[config.mk]
export PLATFORM = ihp-sg13g2
export DESIGN_NAME = weight_bram_reader
export DESIGN_NICKNAME = d
export VERILOG_FILES = /design/src/rtl/weight_pkg.sv /design/src/rtl/weight_skid_fifo.sv /design/src/rtl/weight_bram_reader.sv
export SDC_FILE = /design/constraint.sdc
export NUM_CORES = 1
export LEC_CHECK = 0
export BUFFER_PORTS_ARGS = -buffer_cell sg13g2_buf_4
export CELL_PAD_IN_SITES_DETAIL_PLACEMENT = 1
export CELL_PAD_IN_SITES_GLOBAL_PLACEMENT = 1
export CORE_MARGIN = 22
export CORE_UTILIZATION = 41
export CTS_BUF_LIST = sg13g2_buf_8
export CTS_CLUSTER_DIAMETER = 80
export DETAILED_ROUTE_END_ITERATION = 10
export GPL_ROUTABILITY_DRIVEN = 0
export HOLD_SLACK_MARGIN = 0.1
export PLACE_DENSITY_LB_ADDON = 0.1
export SYNTH_ARGS = -nofsm -noshare
export SYNTH_HDL_FRONTEND = slang
export SYNTH_SLANG_ARGS = --single-unit
[constraint.sdc]
create_clock -name CLK -period 0.91 [get_ports CLK]
set_input_delay 0.0455 -clock CLK [delete_from_list [all_inputs] [get_ports CLK]]
set_output_delay 0.0455 -clock CLK [all_outputs]
set_load 0.02 [all_outputs]
[src/rtl/weight_pkg.sv]
// weight_pkg: shared widths, per-layer depths and sequencer states for weight BRAM readers
package weight_pkg;
  localparam int DATA_W = 16;
  localparam int ADDR_W = 5;
  localparam int L1_DEPTH = 28;
  localparam int L2_DEPTH = 10;
  typedef enum logic [1:0] {IDLE, FETCH, DRAIN} state_t;
endpackage

[src/rtl/weight_skid_fifo.sv]
// weight_skid_fifo: 2-entry register FIFO, head always presented on the output
module weight_skid_fifo #(
  parameter int W = 22
) (
  input  logic         clk,
  input  logic         rst_n,
  input  logic         push,
  input  logic         pop,
  input  logic [W-1:0] din,
  output logic [1:0]   count,
  output logic [W-1:0] head
);
  logic [W-1:0] tail;
  always_ff @(posedge clk) begin
    if (!rst_n) begin
      count <= '0;
      head <= '0;
      tail <= '0;
    end else begin
      count <= count + 2'(push) - 2'(pop);
      if (pop && count == 2'd2) head <= tail;
      else if (push && (pop || count == 2'd0)) head <= din;
      if (push && (count - 2'(pop)) == 2'd1) tail <= din;
    end
  end
endmodule

[src/rtl/weight_bram_reader.sv]
// weight_bram_reader: walks a weight BRAM and streams its words over valid/ready
module weight_bram_reader #(
  parameter int DATA_W = weight_pkg::DATA_W,
  parameter int ADDR_W = weight_pkg::ADDR_W,
  parameter int DEPTH = weight_pkg::L1_DEPTH
) (
  input  logic              CLK,
  input  logic              RSTN,
  input  logic              START,
  output logic              BUSY,
  output logic              DONE,
  output logic [ADDR_W-1:0] ADDR,
  output logic              EN,
  output logic              WE,
  input  logic [DATA_W-1:0] DO_IN,
  output logic [DATA_W-1:0] W_DATA,
  output logic [ADDR_W-1:0] W_IDX,
  output logic              W_LAST,
  output logic              W_VALID,
  input  logic              W_READY
);
  import weight_pkg::*;
  localparam int W = DATA_W + ADDR_W + 1;
  localparam logic [ADDR_W-1:0] LAST_A = ADDR_W'(DEPTH - 1);
  state_t state, state_nxt;
  logic [ADDR_W-1:0] addr_nxt;
  logic [1:0] count;
  logic [W-1:0] head;
  logic inflight, issue, last_issue, pop;
  weight_skid_fifo #(.W(W)) u_fifo (
    .clk(CLK),
    .rst_n(RSTN),
    .push(inflight),
    .pop(pop),
    .din({DO_IN, ADDR, ADDR == LAST_A}),
    .count(count),
    .head(head)
  );
  always_comb begin
    pop = W_VALID & W_READY;
    addr_nxt = (state == IDLE) ? '0 : ADDR + 1'b1;
    issue = ((state == FETCH) || (state == IDLE && START)) &&
            (({1'b0, count} + 3'(inflight) - 3'(pop)) < 3'd2);
    last_issue = issue && addr_nxt == LAST_A;
  end
  always_ff @(posedge CLK) begin
    if (!RSTN) state <= IDLE;
    else state <= state_nxt;
  end
  always_comb begin
    state_nxt = (state == IDLE && START) ? (last_issue ? DRAIN : FETCH) :
                (state == FETCH && last_issue) ? DRAIN :
                (state == DRAIN && pop && W_LAST) ? IDLE : state;
  end
  always_comb begin
    BUSY = state != IDLE;
    WE = 1'b0;
    W_VALID = count != 2'd0;
    {W_DATA, W_IDX, W_LAST} = head;
  end
  always_ff @(posedge CLK) begin
    if (!RSTN) begin
      ADDR <= '0;
      EN <= 1'b0;
      inflight <= 1'b0;
      DONE <= 1'b0;
    end else begin
      EN <= issue;
      inflight <= issue;
      DONE <= state == DRAIN && pop && W_LAST;
      if (issue) ADDR <= addr_nxt;
    end
  end
endmodule

==> summary.md, run 1 <==
| Metric | Value |
|---|---|
| Most frequent cells in the layout | tiehi, buf_4, dfrbpq_1 |
| Worst Path Required | 0.96 ns |
| Final hold vios | 0 |
| Most used cell, CP | o21ai_1 |
| Relative slew slack | 92.1% |
| Max-cap viol count | 0 |
| Reg2reg end | ADDR[1] |
| Clock Sink Count | 55 |
| F_max | 944 MHz |
| Violated checks | setup timing |
| CTS tree | built |
| CP startpoint kind | flip-flop |
| Via/cell ratio | 5.69 |
| Placement row count | 29 |
| Iteration-0 DRC Markers | 109 |
| Max layer used | Metal4 |
| Reg clk slew, reported paths | 0.03 ns |
| GR Overflow Total | 0 |
| Die area | 24700 sq um |
| Mean Syn Cell Area | 16.4 sq um |
| Top Ports | 52 |
| Max-fanout violation count | 0 |
| Fill cells | 790 |
| Drc violations | 0 |
| Clock skew | 0.00249 ns |
| Leak | 290 nW |
| Setup crit end kind | flip-flop |
| Metal2 wire length | 7410 microns |
| Share of post-route cells with drive strength above 1 | 27.2% |
| Arrival time at the worst endpoint | 1.11 ns |
| Highest-delay cell along the critical path | dfrbpq_2 |
| Non-filler cells, final | 508 |
| # Taps | 0 |
| Hold-critical path depth | 4 |
| DP HPWL | 9760 microns |
| Bufs on Longest Clock Path | 2 |
| Antenna violations before repair | 0 |
| Delay-heaviest family, CP | compound AO/OA/AOI/OAI gates |
| VDD IR max | 12.3 mV |
| Final net count | 523 |
| DR WL Metal3 | 5720 microns |
| Crit share post-route | 116% |
| Worst min-delay path startpoint | START |
| Worst Path Buf+Inv | 2 |
| Main flop type after synthesis | dfrbpq_1 |
| Cell variety after synth | 29 |
| Horiz. Die Dim | 157 microns |
| Status | complete, but fails checks |
| Metal4 Wirelength | 179 microns |
| Pre-antenna DRT Iters | 4 |
| WHS | 0.135 ns |
| Ys Warns | 1 |
| Setup TNS | -4.13 ns |
| Cell area after synthesis | 5260 sq um |
| Power Total | 5.79 mW |
| PortBufs | 50 |
| Avg WL per Cell | 26.2 microns |
| Hold path endpoint | state[0] |
| Pre-CTS WS | -0.0776 ns |
| Largest net degree at the start of global routing | 9 |
| Slew Limit Fails | 0 |
| RSZ-0062 raised after global routing | true |
| Chip height | 157 microns |
| Vias in the first global route | 3136 |
| Routed Antenna Nets | 0 |
| Hold crit path type | primary input to flip-flop |
| Setup WS post-layout | -0.150 ns |
| Reg2Reg Depth | 6 |
| Root buf cell | buf_8 |
| Seq cells post-synth | 55 |
| Reg-to-Reg Start | u_fifo.count[0] |
| Placed cell count | 464 |
| Critical Path Fanout Max | 8 |
| Worst-Skew Late Latency | 0.18 ns |
| H-Tree Depth | 3 |
| Core ar. | 12400 sq um |
| Slowest stage delay, CP | 0.22 ns |
| Final setup fails | 52 |
| Via count | 2890 |
| First-pass GRT wire length | 20400 microns |
| Sequential share of the synthesized area | 51.2% |
| Flop2flop setup slack | -0.15 ns |
| Critical path cell sequence | o21ai_1 > buf_1 > a21oi_2 > buf_8 > nor3_1 > o21ai_1 |
| Post-route minimum period | 1.06 ns |
| Number of buffers created by CTS | 9 |
| GRT Util Overall | 7.31% |
| Pwr dens | 730 nW/um^2 |
| Diodes inserted | 0 |
| Setup Crit Path Kind | flip-flop to flip-flop |
| Routed wire length | 13300 microns |
| Worst-margin pin slew | 0.197 ns |
| Starting density of the core | 42.5% |
| Post-Syn Instances | 321 |
| Area grow syn2layout | 50.8% |
==> where the power goes <==
group,internal [mW],switching (mW)
combinational,0.480,0.448
sequential,3.43,0.0579
clock,0.753,0.624
==> synth_stat cells (3+ instances only) <==
master | number | area, sq um
a21oi_1 | 50 | 454
buf_1 | 27 | 196
buf_2 | 5 | 45.4
dfrbpq_1 | 55 | 2690
inv_1 | 9 | 49.0
mux2_1 | 21 | 381
nand2_1 | 6 | 43.5
nand3_1 | 23 | 209
nand4_1 | 6 | 65.3
nor2_1 | 8 | 58.1
nor2b_1 | 3 | 27.2
nor3_1 | 54 | 490
o21ai_1 | 32 | 290
==> how the worst max path moves through the flow <==
stage	start	end	slack, ns	cells past startpoint
floorplan	inflight	state[0]	-0.01	5
global placement	u_fifo.count[1]	u_fifo.tail[8]	-0.05	6
detailed placement	u_fifo.count[0]	u_fifo.head[15]	-0.08	6
CTS	u_fifo.count[0]	u_fifo.head[13]	-0.07	6
global route	u_fifo.count[0]	ADDR[1]	-0.21	6
finish	u_fifo.count[0]	ADDR[1]	-0.15	6
==> per-layer routing <==
| metal | up-vias | global-route usage (%) |
|---|---|---|
| Metal4 | 0 | 0 |
| Metal2 | 1335 | 19.4 |
| Metal3 | 46 | 10.9 |
| Metal1 | 1509 | - |
| Metal5 | - | 0 |
==> registers in the layout (all words and copies together), names as in the netlist <==
register,count
DONE,1
u_fifo.count,2
ADDR,5
u_fifo.tail,22
u_fifo.head,22
inflight,1
state,2
==> timing repair <==
action | in CTS | in global routing
hold buffers | 17 | 0
pin swaps | 33 | 23
setup endpoints to repair | 54 | 56
setup buffers | 9 | 4
resized for setup | 25 | 25
hold endpoints to repair | 20 | 0
==> worst min-delay path, delay by kind of cell <==
family / cells / cell delay (ns)
buffers and inverters: 1 / 0.06
and+or+nand+nor: 2 / 0.11
AOI/OAI and AO/OA: 1 / 0.07
==> cell type report <==
type                       count  area, sq um  area share (%)
inverter                      10         56.2           0.709
multi-input combinational    219         2360            29.8
timing repair buffer         152         2150            27.2
clock buffer                   9          212            2.68
clock inverter                 7         38.1           0.480
sequential                    55         2700            34.0
tie                           56          406            5.12
==> cells by family after synthesis <==
kind of cell / synth area share [%]
xor gates and xnor gates: 0.276
DFF: 51.2
muxes: 7.25
other: 0.276
and+or+nand+nor: 19.4
AOI/OAI and AO/OA: 14.9
buffers and inverters: 6.66
==> per-stage QoR <==
step                      utilization (%)  cell area, sq um
after CTS                            62.5              7730
after detailed placement             56.4              6980
after global placement               56.4              6980
final                                64.1              7930
after floorplan                         -              5710
after global routing                 64.1              7930
Power figures use the tool's default switching activity.
==> run 2, diff against run 1 <==
- CELL_PAD_IN_SITES_DETAIL_PLACEMENT: 1 -> not set
- CELL_PAD_IN_SITES_GLOBAL_PLACEMENT: 1 -> not set
- CORE_UTILIZATION: 41 -> 52
- PLACE_DENSITY: not set -> 0.79
- PLACE_DENSITY_LB_ADDON: 0.1 -> not set
==> run 2 against run 1 <==
Against the previous run: the flow still finishes with violations (setup timing); largest power group unchanged; critical path type unchanged; highest routed layer is now Metal5; critical path depth unchanged; power is 1.2% higher; combinational power increased by 5.1%; non-clock buffer count decreased by 7; maximum frequency shrank 4.3%; via count up 11%; wire length up 9.4%; largest cell class unchanged; clock-buffer cell count is the same.
==> summary.md, run 2 (synthesis results as in run 1) <==
| Metric | Value |
|---|---|
| GR Overflow Total | 0 (unchanged) |
| Critical Path Fanout Max | 8 (unchanged) |
| Sequential Power Share | 59.5% (was 60.2%) |
| Setup crit end kind | flip-flop (unchanged) |
| Power share of the clock group | 23.9% (was 23.8%) |
| Clock skew | 0.00728 ns (was 0.00249 ns) |
| Combinational Power Share | 16.6% (was 16.0%) |
| Largest net degree at the start of global routing | 9 (unchanged) |
| Fill cells | 364 (was 790) |
| CP startpoint kind | flip-flop (unchanged) |
| Final hold vios | 0 (unchanged) |
| FF/Latch Area | 2700 sq um (unchanged) |
| Largest regs | u_fifo.head: 22 flops, u_fifo.tail: 22 flops, ADDR: 5 flops (unchanged) |
| Root buf cell | buf_8 (unchanged) |
| Power Total | 5.86 mW (was 5.79 mW) |
| GR Layer Usage Metal2 | 22.1% (was 19.4%) |
| Most frequent cells in the layout | tiehi, buf_4, dfrbpq_1 (unchanged) |
| Hold crit path type | primary input to flip-flop (unchanged) |
| Final setup fails | 56 (was 52) |
| # Taps | 0 (unchanged) |
| Antenna violations before repair | 0 (unchanged) |
| Core ar. | 9860 sq um (was 12400 sq um) |
| Metal4 Use GR | 0.0660% (was 0%) |
| Number of buffers created by CTS | 9 (unchanged) |
| Worst-Skew Late Latency | 0.18 ns (about the same) |
| Violated checks | setup timing (unchanged) |
| RSZ-0062 raised after global routing | true (unchanged) |
| Via count | 3212 (was 2890) |
| Pwr dens | 736 nW/um^2 (was 730 nW/um^2) |
| Worst-margin pin slew | 0.234 ns (was 0.197 ns) |
| Placement row count | 26 (was 29) |
| Max-fanout violation count | 0 (unchanged) |
| Horiz. Die Dim | 145 microns (was 157 microns) |
| Arrival time at the worst endpoint | 1.16 ns (was 1.11 ns) |
| Via/cell ratio | 6.41 (was 5.69) |
| Bufs on Longest Clock Path | 2 (unchanged) |
| Pre-antenna DRT Iters | 4 (unchanged) |
| Status | complete, but fails checks (unchanged) |
| Relative slew slack | 90.7% (was 92.1%) |
| Area grow syn2layout | 51.4% (was 50.8%) |
| PortBufs | 50 (unchanged) |
| Routed wire length | 14600 microns (was 13300 microns) |
| F_max | 903 MHz (was 944 MHz) |
| Slew Limit Fails | 0 (unchanged) |
| Setup WS post-layout | -0.197 ns (was -0.150 ns) |
| Max-cap viol count | 0 (unchanged) |
| Post-route minimum period | 1.11 ns (was 1.06 ns) |
| Starting density of the core | 53.3% (was 42.5%) |
| Diodes inserted | 0 (unchanged) |
| Reg clk slew, reported paths | 0.03 ns (about the same) |
| GR peak layer | Metal2 (unchanged) |
| Reg-to-Reg Start | u_fifo.count[0] (unchanged) |
| Worst Path Required | 0.96 ns (about the same) |
| Switching pwr | 1.20 mW (was 1.13 mW) |
| First-pass GRT wire length | 19600 microns (was 20400 microns) |
| Final net count | 516 (was 523) |
| Iteration-0 DRC Markers | 292 (was 109) |
| Footprint of the multi-input gates | 2500 sq um (was 2360 sq um) |
| GRT Util Overall | 8.07% (was 7.31%) |
| WHS | 0.140 ns (was 0.135 ns) |
| Die area | 20900 sq um (was 24700 sq um) |
| VDD IR max | 8.85 mV (was 12.3 mV) |
| Routed Antenna Nets | 0 (unchanged) |
| Setup Crit Path Kind | flip-flop to flip-flop (unchanged) |
| Drc violations | 0 (unchanged) |
| Internal power | 4.66 mW (about the same) |
| Share of post-route cells with drive strength above 1 | 30.7% (was 27.2%) |
| Crit path from | u_fifo.count[0] (unchanged) |
| Chip height | 145 microns (was 157 microns) |
| Worst min-delay path startpoint | START (unchanged) |
| DP HPWL | 8460 microns (was 9760 microns) |
| Avg WL per Cell | 29.1 microns (was 26.2 microns) |
| Top Ports | 52 (unchanged) |
| Leak | 193 nW (was 290 nW) |
| Vias in the first global route | 3003 (was 3136) |
| CTS tree | built (unchanged) |
| Clock Sink Count | 55 (unchanged) |
| Global Route Metal3 Usage | 11.5% (was 10.9%) |
| Most common cell after layout, fill and taps aside | tiehi |
| Crit share post-route | 122% (was 116%) |
| Switching Share | 20.4% (was 19.5%) |
| H-Tree Depth | 3 (unchanged) |
## run 2: final cells by class
class                           instances  share of cell area, %
Multi-Input combinational cell        219                   31.4
Sequential cell                        55                   33.9
Inverter                               10                  0.707
Timing Repair Buffer                  145                   25.7
Clock inverter                          7                  0.479
Clock buffer                            9                   2.67
Tie cell                               56                   5.11
## run 2: critical path: stages (launching register included)
cell and delay, ns:
dfrbpq_2 0.21, buf_1 0.09, or2_2 0.16, or2_2 0.21, buf_4 0.14, a21oi_1 0.11
nor3_1 0.06
## run 2: path summary, 6_finish.rpt
kind	to	slack, ns	cells past startpoint
hold / removal	state[0]	0.14	4
setup reg to reg	u_fifo.head[4]	-0.20	6
hold reg to reg	u_fifo.tail[21]	0.32	2
setup / recovery	u_fifo.head[4]	-0.20	6
## run 2: timing repair
item / in CTS / in global routing
hold buffers: 17 / 0
hold endpoints to repair: 20 / 0
setup endpoints to repair: 50 / 54
gates resized for setup: 26 / 39
setup buffers: 5 / 10
pin swaps: 32 / 34
## run 2: power groups by stage
| stage | Clock [mW] | Combinational [mW] | Sequential, mW |
|---|---|---|---|
| 2_1_floorplan | 0 | 0.340 | 3.56 |
| 6_report | 1.40 | 0.975 | 3.49 |
| 3_5_place_dp | 0 | 0.770 | 3.52 |
| 3_3_place_gp | 0 | 0.756 | 3.51 |
| 5_1_grt | 1.48 | 1.04 | 3.50 |
| 4_1_cts | 1.39 | 0.859 | 3.49 |
## run 2: metrics by stage
step	area (sq um)	setup slack [ns]	instances	setup TNS, ns	util [%]
after floorplan	5710	-0.0149	375	-0.0217	-
after CTS	7640	-0.0729	491	-1.99	77.4
after global placement	6910	-0.0373	453	-0.661	70.1
after detailed placement	6910	-0.0890	453	-2.13	70.1
final	7960	-0.197	501	-6.99	80.7
after global routing	7960	-0.243	501	-10.35	80.7
## run 2: metal layers
metal	vias to the layer above	wire length [microns]	part of all wire (%)
Metal5	-	20	0.14
Metal4	4	1330	9.1
Metal3	192	5570	38
Metal2	1520	7640	52
Metal1	1496	-	-
==> run 3, diff against run 2 <==
- CAP_MARGIN: not set -> 20
- CORE_UTILIZATION: 52 -> 53
- PLACE_DENSITY: 0.79 -> 0.8
- SYNTH_HIERARCHICAL: not set -> 1
==> run 3 against run 2 <==
Against the previous run: the run still ends with setup timing unresolved; sequential power grew 18%; largest power group unchanged; core utilization decreased by 4.2 points; critical path depth up 2; highest routed layer is now Metal4.
==> summary.md, run 3 <==
| Metric | Value |
|---|---|
| Status | complete, but fails checks (unchanged) |
| Violated checks | setup timing (unchanged) |
| Clock Sink Count | 55 (unchanged) |
| Max-cap viol count | 0 (unchanged) |
| Most common cell after layout, fill and taps aside | buf_1 (was tiehi) |
| Most used cell, CP | o21ai_1 (was or2_2) |
| Hold crit path type | primary input to flip-flop (unchanged) |
| Horiz. Die Dim | 148 microns (was 145 microns) |
| Post-route minimum period | 1.20 ns (was 1.11 ns) |
| Core ar. | 10500 sq um (was 9860 sq um) |
| Clock skew | 0.00213 ns (was 0.00728 ns) |
| Main flop type after synthesis | dfrbpq_1 (unchanged) |
| Reg clk slew, reported paths | 0.03 ns (about the same) |
| Worst Path Buf+Inv | 3 (was 2) |
| Worst-margin pin slew | 0.236 ns (was 0.234 ns) |
| Synth top cells by count | dfrbpq_1, o21ai_1, nand2_1 (was dfrbpq_1, nor3_1, a21oi_1) |
| Routed Antenna Nets | 0 (unchanged) |
| Arrival time at the worst endpoint | 1.25 ns (was 1.16 ns) |
| Final setup fails | 53 (was 56) |
| GRT Util Overall | 7.86% (was 8.07%) |
| Sequential share of the synthesized area | 47.4% (was 51.2%) |
| Power Total | 8.68 mW (was 5.86 mW) |
| RSZ-0062 raised after global routing | true (unchanged) |
| Starting density of the core | 53.9% (was 53.3%) |
| Critical Path Fanout Max | 8 (unchanged) |
| Final net count | 538 (was 516) |
| CP startpoint kind | flip-flop (unchanged) |
| Relative slew slack | 90.6% (was 90.7%) |
| F_max | 831 MHz (was 903 MHz) |
| Worst Path Required | 0.95 ns (was 0.96 ns) |
| Root buf cell | buf_8 (unchanged) |
| Placement row count | 27 (was 26) |
| Via/cell ratio | 5.89 (was 6.41) |
| Highest-delay cell along the critical path | dfrbpq_2 (unchanged) |
| Main combinational cell family by area after synthesis | simple AND/OR/NAND/NOR gates (unchanged) |
| DP HPWL | 9150 microns (was 8460 microns) |
| Number of buffers created by CTS | 9 (unchanged) |
| Leak | 227 nW (was 193 nW) |
| Most frequent cell after synthesis | dfrbpq_1 (unchanged) |
| Non-filler cells, final | 523 (was 501) |
| Crit share post-route | 132% (was 122%) |
| Area grow syn2layout | 42.0% (was 51.4%) |
| Xor and xnor area share after synthesis | 0.767% (was 0.276%) |
| Iteration-0 DRC Markers | 166 (was 292) |
| Simple-gate share of the synthesized area | 25.9% (was 19.4%) |
| Chip height | 148 microns (was 145 microns) |
| Drc violations | 0 (unchanged) |
| Final hold vios | 0 (unchanged) |
| CTS tree | built (unchanged) |
| Post-synthesis compound-gate area fraction | 11.8% (was 14.9%) |
| Via count | 3078 (was 3212) |
| Largest regs | u_fifo/head: 22 flops, u_fifo/tail: 22 flops, ADDR: 5 flops (was u_fifo.head: 22 flops, u_fifo.tail: 22 flops, ADDR: 5 flops) |
| Top cells by area, synth | dfrbpq_1, mux2_1, a21o_1 (was dfrbpq_1, nor3_1, a21oi_1) |
| Diodes inserted | 0 (unchanged) |
| Worst-Skew Late Latency | 0.17 ns (was 0.18 ns) |
| Delay-heaviest family, CP | compound AO/OA/AOI/OAI gates (was simple AND/OR/NAND/NOR gates) |
| Share of post-route cells with drive strength above 1 | 21.2% (was 30.7%) |
| Most frequent cells in the layout | buf_1, tiehi, buf_4 (was tiehi, buf_4, dfrbpq_1) |
| H-Tree Depth | 3 (unchanged) |
| Bufs on Longest Clock Path | 2 (unchanged) |
| Avg WL per Cell | 24.0 microns (was 29.1 microns) |
| Util after Layout | 76.6% (was 80.7%) |
| # Taps | 0 (unchanged) |
| Largest net degree at the start of global routing | 9 (unchanged) |
| Mean Syn Cell Area | 17.6 sq um (was 16.4 sq um) |
| Largest area contributor in the netlist | dfrbpq_1 (unchanged) |
| VDD IR max | 9.09 mV (was 8.85 mV) |
| Cell area after synthesis | 5680 sq um (was 5260 sq um) |
| Ys Warns | 4 (was 1) |
| WHS | 0.122 ns (was 0.140 ns) |
| Post-Syn Instances | 323 (was 321) |
| Setup WS post-layout | -0.293 ns (was -0.197 ns) |
| Die area | 21800 sq um (was 20900 sq um) |
| Slew Limit Fails | 0 (unchanged) |
| Post-synth top area share | 47.4% (was 51.2%) |
| Pre-antenna DRT Iters | 4 (unchanged) |
| Routed wire length | 12600 microns (was 14600 microns) |
| Antenna violations before repair | 0 (unchanged) |
| Top Ports | 52 (unchanged) |
| Mux cell area share after synthesis | 7.35% (was 7.25%) |
| Placed cell count | 482 (was 453) |
| Cell variety after synth | 38 (was 29) |
| PortBufs | 50 (unchanged) |
| Pre-CTS WS | -0.275 ns (was -0.0890 ns) |
| Critical path cell sequence | o21ai_1 > inv_2 > nand2b_1 > o21ai_1 > buf_2 > buf_8 > nand4_1 > o21ai_1 (was buf_1 > or2_2 > or2_2 > buf_4 > a21oi_1 > nor3_1) |
| Pwr dens | 1080 nW/um^2 (was 736 nW/um^2) |
| GR Overflow Total | 0 (unchanged) |
| Max-fanout violation count | 0 (unchanged) |
| Slowest stage delay, CP | 0.19 ns (was 0.21 ns) |
| Setup Crit Path Kind | flip-flop to flip-flop (unchanged) |
| Vias in the first global route | 3041 (was 3003) |
| Seq cells post-synth | 55 (unchanged) |
| Setup crit end kind | flip-flop (unchanged) |
| First-pass GRT wire length | 19600 microns (about the same) |
[run 3: logic make-up after synthesis]
| family | after synthesis |
|---|---|
| buffers and inverters | 39 |
| AND/OR/NAND/NOR | 138 |
| other | 3 |
| multiplexers | 23 |
| XOR/XNOR | 3 |
| AO/OA/AOI/OAI | 62 |
| flip-flops | 55 |
[run 3: layout make-up]
type | instances | area (sq um)
Inverter | 8 | 47.2
Multi-Input combinational cell | 226 | 2600
Sequential cell | 55 | 2700
Fill cell | 420 | 2470
Tie cell | 56 | 406
Clock buffer | 9 | 212
Clock inverter | 7 | 38.1
Timing Repair Buffer | 162 | 2060
[run 3: power by group]
| group | total [mW] | switching, mW | internal [mW] |
|---|---|---|---|
| combinational | 3.23 | 1.45 | 1.77 |
| clock | 1.35 | 0.594 | 0.752 |
| sequential | 4.11 | 0.182 | 3.93 |
| total | 8.68 | 2.23 | 6.45 |
[run 3: worst paths after layout]
| path | startpoint | endpoint | slack (ns) | cells past startpoint |
|---|---|---|---|---|
| min | START | inflight | 0.12 | 3 |
| max | u_fifo/count[0] | u_fifo/tail[11] | -0.29 | 8 |
| max reg2reg | u_fifo/count[0] | u_fifo/tail[11] | -0.29 | 8 |
| min reg2reg | u_fifo/tail[13] | u_fifo/tail[13] | 0.30 | 2 |
[run 3: metal layers]
| metal | GRT usage [%] | vias to the layer above | wire length, microns |
|---|---|---|---|
| Metal4 | 0.257 | 0 | 676 |
| Metal2 | 21.6 | 1406 | 6970 |
| Metal1 | - | 1548 | - |
| Metal5 | 0 | - | 0 |
| Metal3 | 11.0 | 124 | 4930 |
[run 3: timing repair]
action	CTS	global route
hold buffers	16	0
setup endpoints to repair	52	54
pin swaps	33	11
resized for setup	10	11
setup buffers	8	7
hold endpoints to repair	16	0
[run 3: worst register-to-register path: stages, from the launching register on]
cell and delay (ns):
dfrbpq_2 0.19, o21ai_1 0.14, inv_2 0.06, nand2b_1 0.10
o21ai_1 0.15, buf_2 0.15, buf_8 0.09, nand4_1 0.11
o21ai_1 0.07
[run 3: stage by stage]
| stage | setup TNS, ns | cell area, sq um |
|---|---|---|
| after floorplan | -10.51 | 6070 |
| after global placement | -8.21 | 7370 |
| after detailed placement | -10.90 | 7370 |
| after CTS | -11.05 | 7980 |
| after global routing | -15.36 | 8070 |
| final | -11.65 | 8070 |
